`src/rtl/phase_pkg.sv`:
```
// Shared types and constants for the phase differentiator slice.
package phase_pkg;

    typedef enum logic {
        EMPTY = 1'b0,
        RUN   = 1'b1
    } state_e;

    localparam int WIDTH_DEF       = 14;
    localparam int ACC_WIDTH_DEF   = 24;
    localparam int DECIM_WIDTH_DEF = 16;

    localparam logic signed [ACC_WIDTH_DEF-1:0] ACC_MAX = {1'b0, {(ACC_WIDTH_DEF-1){1'b1}}};
    localparam logic signed [ACC_WIDTH_DEF-1:0] ACC_MIN = {1'b1, {(ACC_WIDTH_DEF-1){1'b0}}};

endpackage

```
`src/rtl/phase_differentiator_sat_accumulator.sv`:
```
// Combinational signed add of a narrow delta into a wide accumulator, clamped to the
// accumulator's signed range, with an overflow flag.
module sat_accumulator #(
    parameter int WIDTH     = 14,
    parameter int ACC_WIDTH = 24
) (
    input  logic signed [ACC_WIDTH-1:0] acc_i,
    input  logic signed [WIDTH-1:0]     delta_i,
    output logic signed [ACC_WIDTH-1:0] sum_o,
    output logic                        ovf_o
);

    localparam logic signed [ACC_WIDTH-1:0] LIM_MAX = {1'b0, {(ACC_WIDTH-1){1'b1}}};
    localparam logic signed [ACC_WIDTH-1:0] LIM_MIN = {1'b1, {(ACC_WIDTH-1){1'b0}}};

    logic [ACC_WIDTH:0] wide;

    // One guard bit: overflow iff the two top bits disagree.
    assign wide = {acc_i[ACC_WIDTH-1], acc_i}
                + {{(ACC_WIDTH+1-WIDTH){delta_i[WIDTH-1]}}, delta_i};

    always_comb begin
        sum_o = wide[ACC_WIDTH-1:0];
        ovf_o = 1'b0;
        if (wide[ACC_WIDTH] != wide[ACC_WIDTH-1]) begin
            ovf_o = 1'b1;
            sum_o = wide[ACC_WIDTH] ? LIM_MIN : LIM_MAX;
        end
    end

endmodule

```
`src/rtl/phase_differentiator.sv`:
```
// Recovers modulo-one-turn phase increments from a wrapped phase stream and
// integrates them over a programmable window into a decimated frequency estimate.
module phase_differentiator
    import phase_pkg::*;
#(
    parameter int WIDTH       = WIDTH_DEF,
    parameter int ACC_WIDTH   = ACC_WIDTH_DEF,
    parameter int DECIM_WIDTH = DECIM_WIDTH_DEF
) (
    input  logic                          clk_i,
    input  logic                          rst_ni,
    input  logic signed [WIDTH-1:0]       data_i,
    input  logic                          valid_i,
    input  logic        [DECIM_WIDTH-1:0] decim_i,
    input  logic                          clear_i,
    output logic signed [WIDTH-1:0]       delta_o,
    output logic                          delta_valid_o,
    output logic signed [ACC_WIDTH-1:0]   freq_o,
    output logic                          freq_valid_o,
    output logic                          sat_o
);

    state_e                        state_q, state_d;
    logic signed [WIDTH-1:0]       prev_q, prev_d;
    logic signed [WIDTH-1:0]       delta_q, delta_d;
    logic signed [ACC_WIDTH-1:0]   acc_q, acc_d;
    logic signed [ACC_WIDTH-1:0]   freq_q, freq_d;
    logic        [DECIM_WIDTH-1:0] count_q, count_d;
    logic        [DECIM_WIDTH-1:0] win_q, win_d;
    logic                          dvld_q, dvld_d;
    logic                          fvld_q, fvld_d;
    logic                          sat_q, sat_d;

    logic signed [WIDTH-1:0]       diff;
    logic signed [ACC_WIDTH-1:0]   sum;
    logic                          ovf;
    logic        [DECIM_WIDTH-1:0] win_eff;
    logic                          last;

    assign diff = data_i - prev_q;

    // A new window samples decim_i on its first delta; later deltas use the latched length.
    assign win_eff = (count_q != '0)  ? win_q
                   : (decim_i == '0)  ? DECIM_WIDTH'(1) : decim_i;
    assign last    = (count_q == win_eff - DECIM_WIDTH'(1));

    sat_accumulator #(
        .WIDTH     (WIDTH),
        .ACC_WIDTH (ACC_WIDTH)
    ) u_sat_acc (
        .acc_i   (acc_q),
        .delta_i (diff),
        .sum_o   (sum),
        .ovf_o   (ovf)
    );

    always_ff @(posedge clk_i or negedge rst_ni) begin
        if (!rst_ni) state_q <= EMPTY;
        else         state_q <= state_d;
    end

    always_comb begin
        state_d = state_q;
        if (clear_i) begin
            state_d = EMPTY;
        end else if (valid_i) begin
            case (state_q)
                EMPTY:   state_d = RUN;
                RUN:     state_d = RUN;
                default: state_d = EMPTY;
            endcase
        end
    end

    always_comb begin
        delta_o       = delta_q;
        delta_valid_o = dvld_q;
        freq_o        = freq_q;
        freq_valid_o  = fvld_q;
        sat_o         = sat_q;
    end

    always_comb begin
        prev_d  = prev_q;
        delta_d = delta_q;
        acc_d   = acc_q;
        freq_d  = freq_q;
        count_d = count_q;
        win_d   = win_q;
        sat_d   = sat_q;
        dvld_d  = 1'b0;
        fvld_d  = 1'b0;
        if (clear_i) begin
            acc_d   = '0;
            count_d = '0;
            sat_d   = 1'b0;
        end else if (valid_i) begin
            prev_d = data_i;
            if (state_q == RUN) begin
                delta_d = diff;
                dvld_d  = 1'b1;
                win_d   = win_eff;
                sat_d   = sat_q | ovf;
                if (last) begin
                    freq_d  = sum;
                    fvld_d  = 1'b1;
                    acc_d   = '0;
                    count_d = '0;
                end else begin
                    acc_d   = sum;
                    count_d = count_q + DECIM_WIDTH'(1);
                end
            end
        end
    end

    always_ff @(posedge clk_i or negedge rst_ni) begin
        if (!rst_ni) begin
            prev_q  <= '0;
            delta_q <= '0;
            acc_q   <= '0;
            freq_q  <= '0;
            count_q <= '0;
            win_q   <= '0;
            dvld_q  <= 1'b0;
            fvld_q  <= 1'b0;
            sat_q   <= 1'b0;
        end else begin
            prev_q  <= prev_d;
            delta_q <= delta_d;
            acc_q   <= acc_d;
            freq_q  <= freq_d;
            count_q <= count_d;
            win_q   <= win_d;
            dvld_q  <= dvld_d;
            fvld_q  <= fvld_d;
            sat_q   <= sat_d;
        end
    end

endmodule

```
`config.mk`:
```
export PLATFORM = ihp-sg13g2
export DESIGN_NAME = phase_differentiator
export DESIGN_NICKNAME = d
export VERILOG_FILES = /design/src/rtl/phase_pkg.sv /design/src/rtl/phase_differentiator_sat_accumulator.sv /design/src/rtl/phase_differentiator.sv
export SDC_FILE = /design/constraint.sdc
export NUM_CORES = 1
export LEC_CHECK = 0
export BUFFER_PORTS_ARGS = -buffer_cell sg13g2_buf_2
export CORE_MARGIN = 17
export CORE_UTILIZATION = 30
export CTS_CLUSTER_SIZE = 6
export DETAILED_ROUTE_END_ITERATION = 8
export GPL_TIMING_DRIVEN = 0
export PLACE_DENSITY = 0.46
export SLEW_MARGIN = 20
export SYNTH_ARGS = -nofsm -noshare
export SYNTH_HDL_FRONTEND = slang
export SYNTH_SLANG_ARGS = --single-unit
```
`constraint.sdc`:
```
create_clock -name clk_i -period 3.55 [get_ports clk_i]
set_input_delay 0.1775 -clock clk_i [delete_from_list [all_inputs] [get_ports clk_i]]
set_output_delay 0.1775 -clock clk_i [all_outputs]
set_load 0.03 [all_outputs]
```
==> summary by stage, run 1 <==
Status
The run finished, with violations left. The final reports fail on fanout limit.

Clock network
TritonCTS built the clock tree. The clock-pin slew reported for the worst setup and hold paths after clock tree synthesis is around 0.030 ns. The H-tree generated during clock tree synthesis spans 4 levels.

The clock latency reported for the late side of the worst-skew pair is 0.30 ns. TritonCTS created 17 clock buffers. CTS saw around 110 sinks. The cell sitting at the root of the clock tree is a sg13g2_buf_8.

The deepest clock path buffer count is 2.

Synthesis
For this run, the number of Yosys warnings is 1. The biggest area consumer among synthesized cells is sg13g2_dfrbpq_1. In this run the mean area of a mapped cell was about 15 µm². The proportion of netlist area held by the largest area contributor is 0.404. When the netlist entered floorplanning its net count stood at 926.

In the post-synthesis netlist, the biggest area contributors are sg13g2_dfrbpq_1 40%, sg13g2_mux2_1 7.6%, sg13g2_xnor2_1 5.7%, sg13g2_nand2_1 4.4%, sg13g2_nor2_1 4.3%. In the synthesized netlist the dominant register cell turns out to be sg13g2_dfrbpq_1. The netlist area before placement is roughly 14000 µm². Synthesis handed over a netlist of ~890 instances. sg13g2_dfrbpq_1 is the most common cell in the netlist. Counting flops and latches in the post-synthesis netlist gives 112.

The sequential-to-total area share from yosys stat is 0.404. The count of distinct cell types in the synthesized netlist is 38. The commonest cells after synthesis are 112 x sg13g2_dfrbpq_1, 83 x sg13g2_nand2_1, 80 x sg13g2_nor2_1.

Power
Total power for the finished layout comes to around 4.4 mW. The areal power density over the cells is ~280 nW/µm². Summed over all cells, the static leakage comes to roughly 1800 nW.

The highest ir drop seen on vdd is around 8400 µV.

Cells and area
The final-layout fill cell count is roughly 3000. The net count of the finished layout is around 1100. The share of layout cells above drive strength 1 is 0.137. The repair_antennas step left the layout with diodes totalling 0. The area added between synthesis and finish is 14.9%. The sequential cell area is ~5500 µm².

Summing all multi-input logic gate instances after layout gives roughly 7400 µm².

Global route
The wire length of the first global-routing pass is between 40 and 50 mm. In the global route stage, Metal4 resource usage came out at 0. The global routing's busiest layer is Metal2. The global-route Metal2 utilization is 0.173. The pin count of the biggest net entering global routing is 17.

For this run the aggregate overflow at the end of global routing stands at 0. The via count of the first global-routing pass was between 7000 and 8000. The initial antenna violation count is 0. For this run, global-route usage on Metal3 was measured as 0.117. The global routing usage summed across all routing layers is 0.0711.

Timing
The count of endpoints failing hold in the final timing report was 0. Setup violations remaining at the end of the flow were counted as 0. The final max-slew violation count came to 0. The relative slew slack is 0.846. Setup repair after global routing left no endpoint under its margin. The max-fanout violation count was 1. For the pin with the worst max-slew slack, the measured transition is approximately 0.39 ns. The final period demand of the worst path is 3.24 ns.

The final clock period utilization by the worst path is 0.914. Across the routed clock network, the largest skew measured is between 0.008 and 0.009 ns. Static timing analysis puts the maximum clock frequency at between 0.3 and 0.4 GHz. Setup slack closes at a little over 0.3 ns.

Hold path
The type of the tightest min-delay check is in2reg.

Place
Before CTS, the worst setup slack after placement is -0.413 ns. The final estimated routing congestion in global placement is 0.466. The final HPWL from detailed placement is 25.8 mm. Buffers placed on the I/O ports in this run total 70.

Die
The initial utilization of the core area, before any placement, comes to 0.308. The boundary pin count is 75. The cell row count is 55.

The floorplan step defined a core boundary enclosing roughly 44000 µm². The die covers 60900 µm². The die boundary height is between 200 and 250 µm. The number of tap cells added at floorplan is 0.

The floorplan step set the die width to around 250 µm.

Setup path
The worst flop-to-flop path startpoint is count_q[9]$_DFFE_PN0P_. The worst setup path is of the reg2reg kind. The capture point of the worst path is acc_q[11]$_DFFE_PN0P_. The largest single stage delay on the critical path is 0.23 ns. At the worst endpoint, the required time is roughly 3.7 ns.

The count of cells along the worst register-to-register path is 22. STA classifies the critical path endpoint as a register. The maximum fanout along the worst path is 8. The slack of the worst reg-to-reg path is between 0.3 and 0.4 ns.

At the worst endpoint, the arrival time is roughly 3.4 ns. The critical path crosses 22 cells after its start point. The worst path buffer plus inverter count is 10. Traced cell by cell, the critical path runs through buf_1 > nor4_2 > nand4_1 > buf_2 > buf_2 > buf_1 > buf_4 > mux2_1 > a21oi_1 > xnor2_1 > nand3_1 > a221oi_1 > nand3b_1 > or4_1 > o21ai_1 > buf_2 > buf_1 > buf_4 > buf_1 > buf_4 > a21oi_1 > a21o_1. Broken down by cell family, the worst path's largest delay share belongs to buffers and inverters. The master of the slowest instance on the critical path is sg13g2_a221oi_1. The startpoint class of the critical path is a register. The critical path starts at count_q[9]$_DFFE_PN0P_. The cell that appears most often on the critical path is sg13g2_buf_1. The terminus of the critical flop-to-flop path is acc_q[11]$_DFFE_PN0P_.

Route
The via count normalized by instance count is around 6.3. The final routed DRC violation total is 0. The total wire length after detailed routing is roughly 32 mm. The number of routed nets with antenna violations is 0. Dividing the detail-routed wire length by the instance count gives 30.9 µm. The total via count in the routed design is ~6600. The detailed router finished its first iteration with 267 violations. Before antenna repair, the detailed router went through 4 iterations.

Job
The number of max-capacitance violations reported is 0.
==> routing by layer <==
layer,wire length [µm],part of all wire,vias to the layer above
Metal5,0,0,-
Metal1,-,-,3473
Metal4,455,0.014,0
Metal2,17300,0.53,3052
Metal3,14600,0.45,76
==> worst register-to-register path: stages (launching register included) <==
cell and delay (ns):
sg13g2_dfrbpq_1 0.16, sg13g2_buf_1 0.13, sg13g2_nor4_2 0.17, sg13g2_nand4_1 0.14, sg13g2_buf_2 0.12, sg13g2_buf_2 0.13, sg13g2_buf_1 0.13, sg13g2_buf_4 0.12
sg13g2_mux2_1 0.16, sg13g2_a21oi_1 0.12, sg13g2_xnor2_1 0.11, sg13g2_nand3_1 0.10, sg13g2_a221oi_1 0.23, sg13g2_nand3b_1 0.12, sg13g2_or4_1 0.22, sg13g2_o21ai_1 0.15
sg13g2_buf_2 0.13, sg13g2_buf_1 0.11, sg13g2_buf_4 0.14, sg13g2_buf_1 0.13, sg13g2_buf_4 0.15, sg13g2_a21oi_1 0.04, sg13g2_a21o_1 0.12
==> cells in the final DEF, fill, tap and decap left out, types with 10 or more instances in the layout <==
master           Yosys  layout
sg13g2_nor2b_1      26      25
sg13g2_a21o_1       33      33
sg13g2_xnor2_1      53      53
sg13g2_nand2_1      83      83
sg13g2_nor3_1       20      20
sg13g2_and2_1       16      16
sg13g2_o21ai_1      62      62
sg13g2_buf_2         6      87
sg13g2_buf_16        1      17
sg13g2_nand3_1      26      26
sg13g2_buf_1        44      92
sg13g2_a221oi_1     18      18
sg13g2_nor4_1       14      10
sg13g2_nor2_1       80      80
sg13g2_buf_4         3      11
sg13g2_or2_1        16      16
sg13g2_a21oi_1      58      55
sg13g2_mux2_1       57      57
sg13g2_xor2_1       21      21
sg13g2_dfrbpq_1    112     112
sg13g2_a22oi_1      16      16
sg13g2_inv_1        40      39
sg13g2_nand2b_1     33      33
==> how the worst min path moves through the flow <==
stage | from | endpoint | slack [ns] | depth (start not counted)
floorplan | clear_i | sat_o$_DFFE_PN0P_ | 0.23 | 1
global placement | delta_o[8]$_DFFE_PN0P_ | delta_o[8]$_DFFE_PN0P_ | 0.27 | 2
detailed placement | freq_o[21]$_DFFE_PN0P_ | freq_o[21]$_DFFE_PN0P_ | 0.28 | 2
CTS | clear_i | sat_o$_DFFE_PN0P_ | 0.0002 | 2
global route | data_i[1] | prev_q[1]$_DFFE_PN0P_ | 0.02 | 3
finish | data_i[1] | prev_q[1]$_DFFE_PN0P_ | 0.04 | 3
==> timing repair <==
| action | CTS | global route |
|---|---|---|
| resized for setup | 12 | 17 |
| hold buffers | 0 | 1 |
| endpoints found under the hold margin | 0 | 2 |
| setup endpoints to repair | 41 | 39 |
| setup buffers | 8 | 9 |
| pin swaps | 7 | 12 |
==> metrics by stage <==
stage | util | cells | cell area, µm² | TNS, ns | hold slack, ns
final | 0.354 | 1047 | 15600 | 0 | 0.0381
after global routing | 0.354 | 1047 | 15600 | 0 | 0.0184
after CTS | 0.350 | 1038 | 15500 | 0 | 0.000175
after detailed placement | 0.331 | 1013 | 14600 | -8.71 | 0.278
after global placement | 0.323 | 962 | 14200 | 0 | 0.274
after floorplan | - | 892 | 13600 | 0 | 0.230
==> area by class of cell <==
class                   instances  share of cell area
clock buffers                  17              0.0480
multi-input cells             683               0.475
flip-flops and latches        112               0.351
repair buffers                139              0.0777
plain buffers                  56              0.0343
inverters                      40              0.0141
==> cell families (layout without fill, tap and decap cells) <==
logic type	after synthesis	in the layout	synth area share
AO/OA/AOI/OAI	192	192	0.148
multiplexers	58	58	0.0789
flip-flops	112	112	0.404
AND/OR/NAND/NOR	359	359	0.235
buffers and inverters	97	252	0.0553
XOR/XNOR	74	74	0.0790
==> flip-flops by register name, indices dropped and copies added, names as in the netlist <==
register / cells
sat_o: 1
state_q: 1
freq_o: 24
count_q: 16
prev_q: 14
delta_valid_o: 1
acc_q: 24
freq_valid_o: 1
win_q: 16
delta_o: 14
==> power breakdown <==
part	internal (mW)	switching, mW
Clock	0.675	0.387
Sequential	1.97	0.0815
Combinational	0.574	0.715
Power figures use the tool's default switching activity.
==> inputs of run 2 (changes only) <==
SYNTH_HIERARCHICAL = 1   (was unset)
==> run 2 against run 1 <==
  * The run still ends with fanout limit unresolved
  * Die area is 0.11% higher
  * Design area is 0.44% higher
  * Flip-flop and latch count stayed put
  * Largest power group unchanged
  * Maximum frequency is 1.7% lower
==> summary by stage, run 2 <==
Status
The flow ran to the end, but the final reports show violations. The final reports fail on fanout limit.

Job
Max-cap violations in this run came to 0.

Clock network
The clock latency reported for the late side of the worst-skew pair is 0.30 ns. The clock root buffer is sg13g2_buf_8. The number of clock buffers added by TritonCTS is 17. The deepest clock path buffer count is 2.

The H-tree generated during clock tree synthesis spans 4 levels. After clock tree synthesis, the clock-pin slew on the worst setup and hold paths is around 0.030 ns. The CTS sink count is 112. TritonCTS built the clock tree.

Synthesis
The sequential-to-total area share from yosys stat is 0.403. The count of distinct cell types in the synthesized netlist is 32. Counting every instance in the synthesized netlist gives 875. Counting flops and latches in the post-synthesis netlist gives about 110. For this run, the leading register cell type out of synthesis is sg13g2_dfrbpq_1. The netlist area before placement is approximately 14000 µm². Summed over all instances, the cell type with the most area after synthesis is sg13g2_dfrbpq_1. In the post-synthesis netlist, the biggest area contributors are sg13g2_dfrbpq_1 40%, sg13g2_mux2_1 11%, sg13g2_o21ai_1 5.4%, sg13g2_xnor2_1 4.5%, sg13g2_nand2_1 4.2%.

By instance count, the leading cell after synthesis is sg13g2_dfrbpq_1. The post-synthesis net count is between 900 and 1000. After synthesis, the most frequently instantiated cells are 112 x sg13g2_dfrbpq_1, 81 x sg13g2_o21ai_1, 80 x sg13g2_mux2_1. The proportion of netlist area held by the largest area contributor is 0.403. The warning count from the yosys run is 4.

The mean post-synth cell area is around 16 µm².

Timing
Timing would allow up to slightly above 0.3 GHz. The worst pin sits at a relative slew slack of 0.860. The count of endpoints failing hold in the final timing report is 0. The max-fanout violation count is 1.

The final period demand of the worst path is 3.30 ns. Hold timing on the final database bottoms out at a slack of between 0.03 and 0.04 ns. The final clock period utilization by the worst path is 0.930. The slew at the pin with the worst max-slew slack is 0.352 ns. Setup violations remaining at the end of the flow were counted as 0. The worst-case clock skew is slightly above 0.004 ns. The final max-slew violation count is 0.

Route
The total wire length after detailed routing is slightly below 30 mm. The first detailed-routing pass took 4 iterations. In this run, the number of DRC markers left after iteration 0 of detailed routing was roughly 250. After detailed routing, the average wire length per cell comes to ~29 µm. After detailed routing, the number of remaining DRC violations is 0.

The count of nets left with antenna violations once routing finished came out at 0. The via count normalized by instance count is a little over 6. The routed layout has between 6000 and 7000 vias.

Cells and area
The most common library cell in the layout ignoring fill and taps is sg13g2_dfrbpq_1. Excluding fillers, the count of instances in the completed layout stands at 1040. The sequential cell area is 5490 µm². The final antenna diode count is 0.

The multi-input combinational cells in the finished layout cover a total of a little over 7000 µm². In the layout the commonest cells are 112 x sg13g2_dfrbpq_1, 99 x sg13g2_buf_2, 87 x sg13g2_buf_1, 81 x sg13g2_o21ai_1, 80 x sg13g2_mux2_1. Compared with the post-synthesis result, the final layout area differs by 15.3%. In the final layout, the share of cells above drive strength 1 is 0.146. The net count of the finished layout is roughly 1100. The filler cells instantiated in the layout total between 2000 and 3000.

Power
The internal cell power is between 3 and 4 mW. The total net switching power is approximately 1.1 mW. The relative contribution of the clock network to total power is 0.248. The highest ir drop seen on vdd is 6080 µV. In this run the power density over the cells is ~270 nW/µm².

Summed over all cells, the static leakage comes to around 1900 nW. The switching power share of the total is 0.268. The overall power consumption is around 4.3 mW. The register share of total power is 0.475.

The share of total power dissipated in combinational logic is 0.276.

Die
The initial utilization of the core area, before any placement, comes to 0.308. The cell row count is 55. The total area inside the core boundary comes to between 40000 and 50000 µm².

75 I/O pins were placed. The die outline area is 61000 µm². The width of the die is 247 µm. The die boundary height is approximately 250 µm. The number of tap cells added at floorplan is 0.

Setup path
The count of cells along the worst register-to-register path is 24. The startpoint class of the critical path is a register. Data arrives at the worst endpoint at around 3.5 ns. The most common cell type on the critical path is sg13g2_buf_2. The slack of the worst reg-to-reg path is approximately 0.25 ns. The capture point of the worst path is freq_o[14]$_DFFE_PN0P_.

On the worst path, the slowest cell contributes a delay of ~0.23 ns. The master of the slowest instance on the critical path is sg13g2_nor4_1. The worst flop-to-flop path startpoint is prev_q[1]$_DFFE_PN0P_.

The critical path capture point type is a register. At the worst endpoint, the required time is approximately 3.7 ns. The signal on the critical path passes through nand2b_1 > a21oi_1 > a221oi_1 > buf_2 > nor4_1 > nor4_2 > o21ai_1 > a221oi_1 > buf_2 > o21ai_1 > nand2_1 > xor2_1 > buf_1 > a21o_1 > a21oi_2 > and3_2 > nand4_1 > a21oi_2 > buf_2 > buf_4 > buf_2 > buf_4 > o21ai_1 > mux2_1. The terminus of the critical flop-to-flop path is freq_o[14]$_DFFE_PN0P_. Along the worst path, the maximum fanout reaches 8. The most critical setup path has its startpoint at prev_q[1]$_DFFE_PN0P_.

The worst setup path is of the reg2reg kind.

Place
In this run the tool buffered the top-level ports with between 70 and 80 buffer cells. The cell count after placement is between 900 and 1000. Routability-driven placement finished with a final weighted congestion of between 0.4 and 0.5. The final HPWL from detailed placement is 23.2 mm.

Global route
The first global-routing pass estimated 46.2 mm of wire. After global routing the overflow that remains totals 0. Across every metal layer, demand over resource in global routing totals 0.0652.

Entering global routing, the biggest net connects 17 pins. The initial antenna violation count was 0. The via count of the first global-routing pass is 6787.

Hold path
The type of the tightest min-delay check is in2reg. In this run the most critical hold path is launched from clear_i.
## run 2: cell types whose count changed after synthesis, sizes merged, moves of 10 or more
cell    delta
nor2      -38
a21oi     -34
mux2      +24
inv       +23
o21ai     +19
nand3b    +13
a22oi     +12
nand3     +12
xnor2     -11
a21o      -10
nor2b     -10
## run 2: how the worst min path moves through the flow
stage                             to  slack (ns)  cells after the start
2_1_floorplan    state_q$_DFFE_PN0P_        0.23                      1
3_3_place_gp    win_q[1]$_DFFE_PN0P_        0.27                      2
3_5_place_dp   win_q[11]$_DFFE_PN0P_        0.28                      2
4_1_cts          state_q$_DFFE_PN0P_        0.01                      2
5_1_grt          state_q$_DFFE_PN0P_        0.02                      2
6_report         state_q$_DFFE_PN0P_        0.04                      2
## run 2: layout make-up
class / instances / share of cell area
multi-input cells: 644 / 0.463
flip-flops and latches: 112 / 0.350
plain buffers: 56 / 0.0370
clock buffers: 17 / 0.0478
repair buffers: 148 / 0.0806
inverters: 63 / 0.0219
## run 2: repair_timing
action                     CTS  global route
setup buffers                4            22
hold buffers                 0             0
pin swaps                    4            14
cloned                       0             0
setup endpoints to repair   33            49
resized for setup            5            17
hold endpoints to repair     0             0
## run 2: worst max-delay path, delay by kind of cell (launching register included)
| family | cells | cell delay [ns] |
|---|---|---|
| xor+xnor | 1 | 0.17 |
| buf+inv | 7 | 0.84 |
| simple gates | 6 | 0.84 |
| mux | 1 | 0.13 |
| flops | 1 | 0.22 |
| compound gates | 9 | 0.99 |
## run 2: power by group through the flow
stage | Sequential, mW | Clock [mW] | Combinational, mW
2_1_floorplan | 2.08 | 0 | 0.758
3_3_place_gp | 2.05 | 0 | 1.09
3_5_place_dp | 2.05 | 0 | 1.12
4_1_cts | 2.03 | 1.08 | 1.13
5_1_grt | 2.05 | 1.13 | 1.32
6_report | 2.03 | 1.06 | 1.18
## run 2: metrics by stage
step           area (µm²)  TNS (ns)  worst slack [ns]  utilization
4_1_cts             15400         0            0.0164        0.349
2_1_floorplan       13600         0             0.722            -
3_5_place_dp        14600     -9.62            -0.456        0.331
6_report            15700         0             0.248        0.355
3_3_place_gp        14300     -1.62            -0.114        0.322
5_1_grt             15700  -0.00559          -0.00559        0.355
## run 2: routing by layer
| layer | share of wire | GRT usage | wire (µm) |
|---|---|---|---|
| Metal5 | 0 | 0 | 0 |
| Metal4 | 0.013 | 0.000142 | 397 |
| Metal3 | 0.45 | 0.109 | 13500 |
| Metal2 | 0.53 | 0.157 | 15900 |
## run 2: kinds of logic (layout without fill, tap and decap cells)
group                  Yosys count  after routing  share of synthesized area
multiplexers                    81             81                      0.108
AO/OA/AOI/OAI                  173            173                      0.130
XOR/XNOR                        65             65                     0.0693
flip-flops                     112            112                      0.403
AND/OR/NAND/NOR                325            325                      0.222
buffers and inverters          119            284                     0.0676
==> inputs of run 3 (changes only) <==
CORE_UTILIZATION = 50   (was 30)
PLACE_DENSITY = 0.7   (was 0.46)
==> run 3 against run 2 <==
  * The run still ends with fanout limit unresolved
  * Global-route usage grew 2.7 points
  * Design area shrank 0.92%
  * Die area shrank 35%
  * Via count grew 0.57%
  * Sequential share of layout area grew 0.33 points
  * Clock skew grew 0.0069 ns
  * Core utilization grew 23 points
  * Setup slack lost 0.050 ns
  * Sequential power is essentially flat
  * Non-clock buffer count shrank 14
  * Critical path type unchanged
  * Critical endpoint is now freq_o[8]$_DFFE_PN0P_
  * Largest cell class unchanged
==> summary by stage, run 3 (synthesis results as in run 2) <==
Timing
The clock period could shrink to between 3 and 4 ns. For this run, the top clock speed supported by timing is just under 0.3 GHz. The count of endpoints failing hold in the final timing report is 0. The final clock period utilization by the worst path is 0.944.

The final max-slew violation count is 0. The setup-violating endpoint count in the final report is 0. The worst-case clock skew is ~0.011 ns. For the pin with the worst max-slew slack, the measured transition is roughly 0.35 ns.

The max-fanout violation count came to 1. The final worst slack is ~0.20 ns. In this run the tightest slew margin relative to its limit is 0.859.

Die
The boundary pin count is 75. The width of the die is ~200 µm. The placeable core region is 26800 µm². Measured along the y axis, the die boundary spans approximately 200 µm. The starting density of the core is 0.509. The number of tap cells added at floorplan is 0.

The floorplan has 43 rows. The die outline area is 39600 µm².

Place
The cell count after placement is about 1000. Routability-driven placement finished with a final weighted congestion of 0.487. At the placement stage, the worst setup path has a slack of -0.365 ns.

The number of buffers inserted by port buffering is slightly above 70. The placed instance area is about 15000 µm². Detailed placement finished with a half-perimeter wire length of approximately 21 mm.

Power
Summed over all cells, the static leakage comes to just under 800 nW. The highest ir drop seen on vdd is approximately 8400 µV. The areal power density over the cells is approximately 270 nW/µm².

Route
The detail route stage leaves a number of antenna-violating nets equal to 0. The number of detailed-route iterations in the first pass is 5. The detail-routed net length per standard cell is about 26 µm. In the routed layout, each cell is associated on average with a via count of between 6 and 7.

The final routed DRC violation total is 0. The total via count in the routed design is ~6500. The starting DRC count in detailed routing is about 370. The total wire length after detailed routing is 26.8 mm.

Global route
The global routing usage summed across all routing layers is 0.0926. The initial antenna violation count is 0. The via count of the first global-routing pass came to 6777. After global routing the overflow that remains totals 0. The wire length of the first global-routing pass is ~43 mm. Entering global routing, the biggest net connects 17 pins.

Clock network
TritonCTS built the clock tree. The deepest clock path buffer count is 2. The number of buffers created by CTS is 17.

The clock latency reported for the late side of the worst-skew pair is a little over 0.3 ns. The number of H-tree levels is 4. The clock-pin slew reported for the worst setup and hold paths after clock tree synthesis is approximately 0.03 ns. The clock root buffer is sg13g2_buf_8. The number of buffers inserted for hold repair after clock tree synthesis is 0.

The CTS sink count is 112.

Cells and area
The fraction of the core area covered by cells at the end of the flow is 0.581. Compared with the post-synthesis result, the final layout area differs by 14.2%. After the last flow step, the layout net total stands at between 1000 and 1500. 0 antenna diodes ended up in the layout.

The top cell types in the final layout, fill and taps aside, are 112 x sg13g2_dfrbpq_1, 95 x sg13g2_buf_2, 81 x sg13g2_o21ai_1, 80 x sg13g2_buf_1, 80 x sg13g2_mux2_1. After routing the design area is roughly 16000 µm². The most common library cell in the layout ignoring fill and taps is sg13g2_dfrbpq_1. The count of cells in the finished layout, fillers not included, comes to 1026. The final-layout fill cell count is 1456. The share of layout cells above drive strength 1 is 0.139.

Job
Max-cap violations in this run came to 0.

Setup path
The startpoint class of the critical path is a register. The critical path capture point type is a register. The worst path buffer plus inverter count is 3. The setup path with the least slack is of type reg2reg.

The cell family contributing the most delay on the critical path is simple AND/OR/NAND/NOR gates. The biggest cell delay along the critical path is about 0.29 ns. Traced cell by cell, the critical path runs through nand2b_1 > a221oi_1 > o21ai_1 > a22oi_1 > buf_2 > nor3_1 > o21ai_1 > a221oi_1 > buf_2 > o21ai_1 > nand2_1 > xor2_1 > or2_1 > a21oi_2 > and3_1 > nand4_1 > nand2_2 > buf_1 > nand4_1 > nand3_1 > o21ai_1 > mux2_1. The maximum fanout along the worst path is 8.

Among all stages on the critical path, the largest delay is contributed by sg13g2_nand4_1. The most common cell type on the critical path is sg13g2_o21ai_1. The data required time of the critical path is about 3.7 ns. Data arrives at the worst endpoint at between 3 and 4 ns.

Hold path
The type of the tightest min-delay check is in2reg.

Status
The final reports fail on fanout limit. The run finished, with violations left.
-- run 3: what timing repair did --
| action | in CTS | in global routing |
|---|---|---|
| setup endpoints to repair | 23 | 45 |
| resized for setup | 4 | 10 |
| pin swaps | 2 | 12 |
| setup buffers | 1 | 12 |
-- run 3: worst paths after layout --
path / endpoint / depth (start not counted) / from / slack (ns)
worst max-delay path: freq_o[8]$_DFFE_PN0P_ / 22 / prev_q[0]$_DFFE_PN0P_ / 0.20
worst min-delay path: state_q$_DFFE_PN0P_ / 2 / clear_i / 0.02
worst max register to register: freq_o[8]$_DFFE_PN0P_ / 22 / prev_q[0]$_DFFE_PN0P_ / 0.20
worst min register to register: win_q[1]$_DFFE_PN0P_ / 2 / win_q[1]$_DFFE_PN0P_ / 0.29
max in group asynchronous: prev_q[7]$_DFFE_PN0P_ / 5 / rst_ni / 2.53
min in group asynchronous: freq_o[19]$_DFFE_PN0P_ / 2 / rst_ni / 0.31
-- run 3: layout make-up --
cell class | count | area, µm² | area share
clock buffer | 17 | 749 | 0.0482
sequential | 112 | 5490 | 0.353
timing repair buffer | 134 | 1120 | 0.0724
inverter | 63 | 343 | 0.0221
multi-input combinational | 644 | 7260 | 0.467
buffer | 56 | 581 | 0.0373
-- run 3: stage by stage --
step	TNS, ns	hold slack [ns]	total power, mW
floorplan	0	0.233	2.84
global placement	0	0.271	3.09
detailed placement	-6.23	0.288	3.13
CTS	0	0.00738	4.18
global route	-1.97	0.0143	4.40
finish	0	0.0188	4.20
-- run 3: routing by layer --
layer,track usage,wire (µm),vias up
Metal1,-,-,3425
Metal2,0.220,13700,2953
Metal3,0.155,12400,112
Metal4,0.00201,662,3
Metal5,0,29,-
-- run 3: worst reg2reg max path, delay by kind of cell, from the launching register on --
family	cells	stage delay (ns)
AOI/OAI and AO/OA	8	1.06
buffers and inverters	3	0.42
xor gates and xnor gates	1	0.16
DFF	1	0.20
muxes	1	0.13
and+or+nand+nor	9	1.26
-- run 3: power by group --
group | total (mW) | switching, mW | internal (mW)
clock network | 1.04 | 0.365 | 0.676
logic | 1.13 | 0.649 | 0.484
registers | 2.03 | 0.0889 | 1.94
total | 4.20 | 1.10 | 3.10
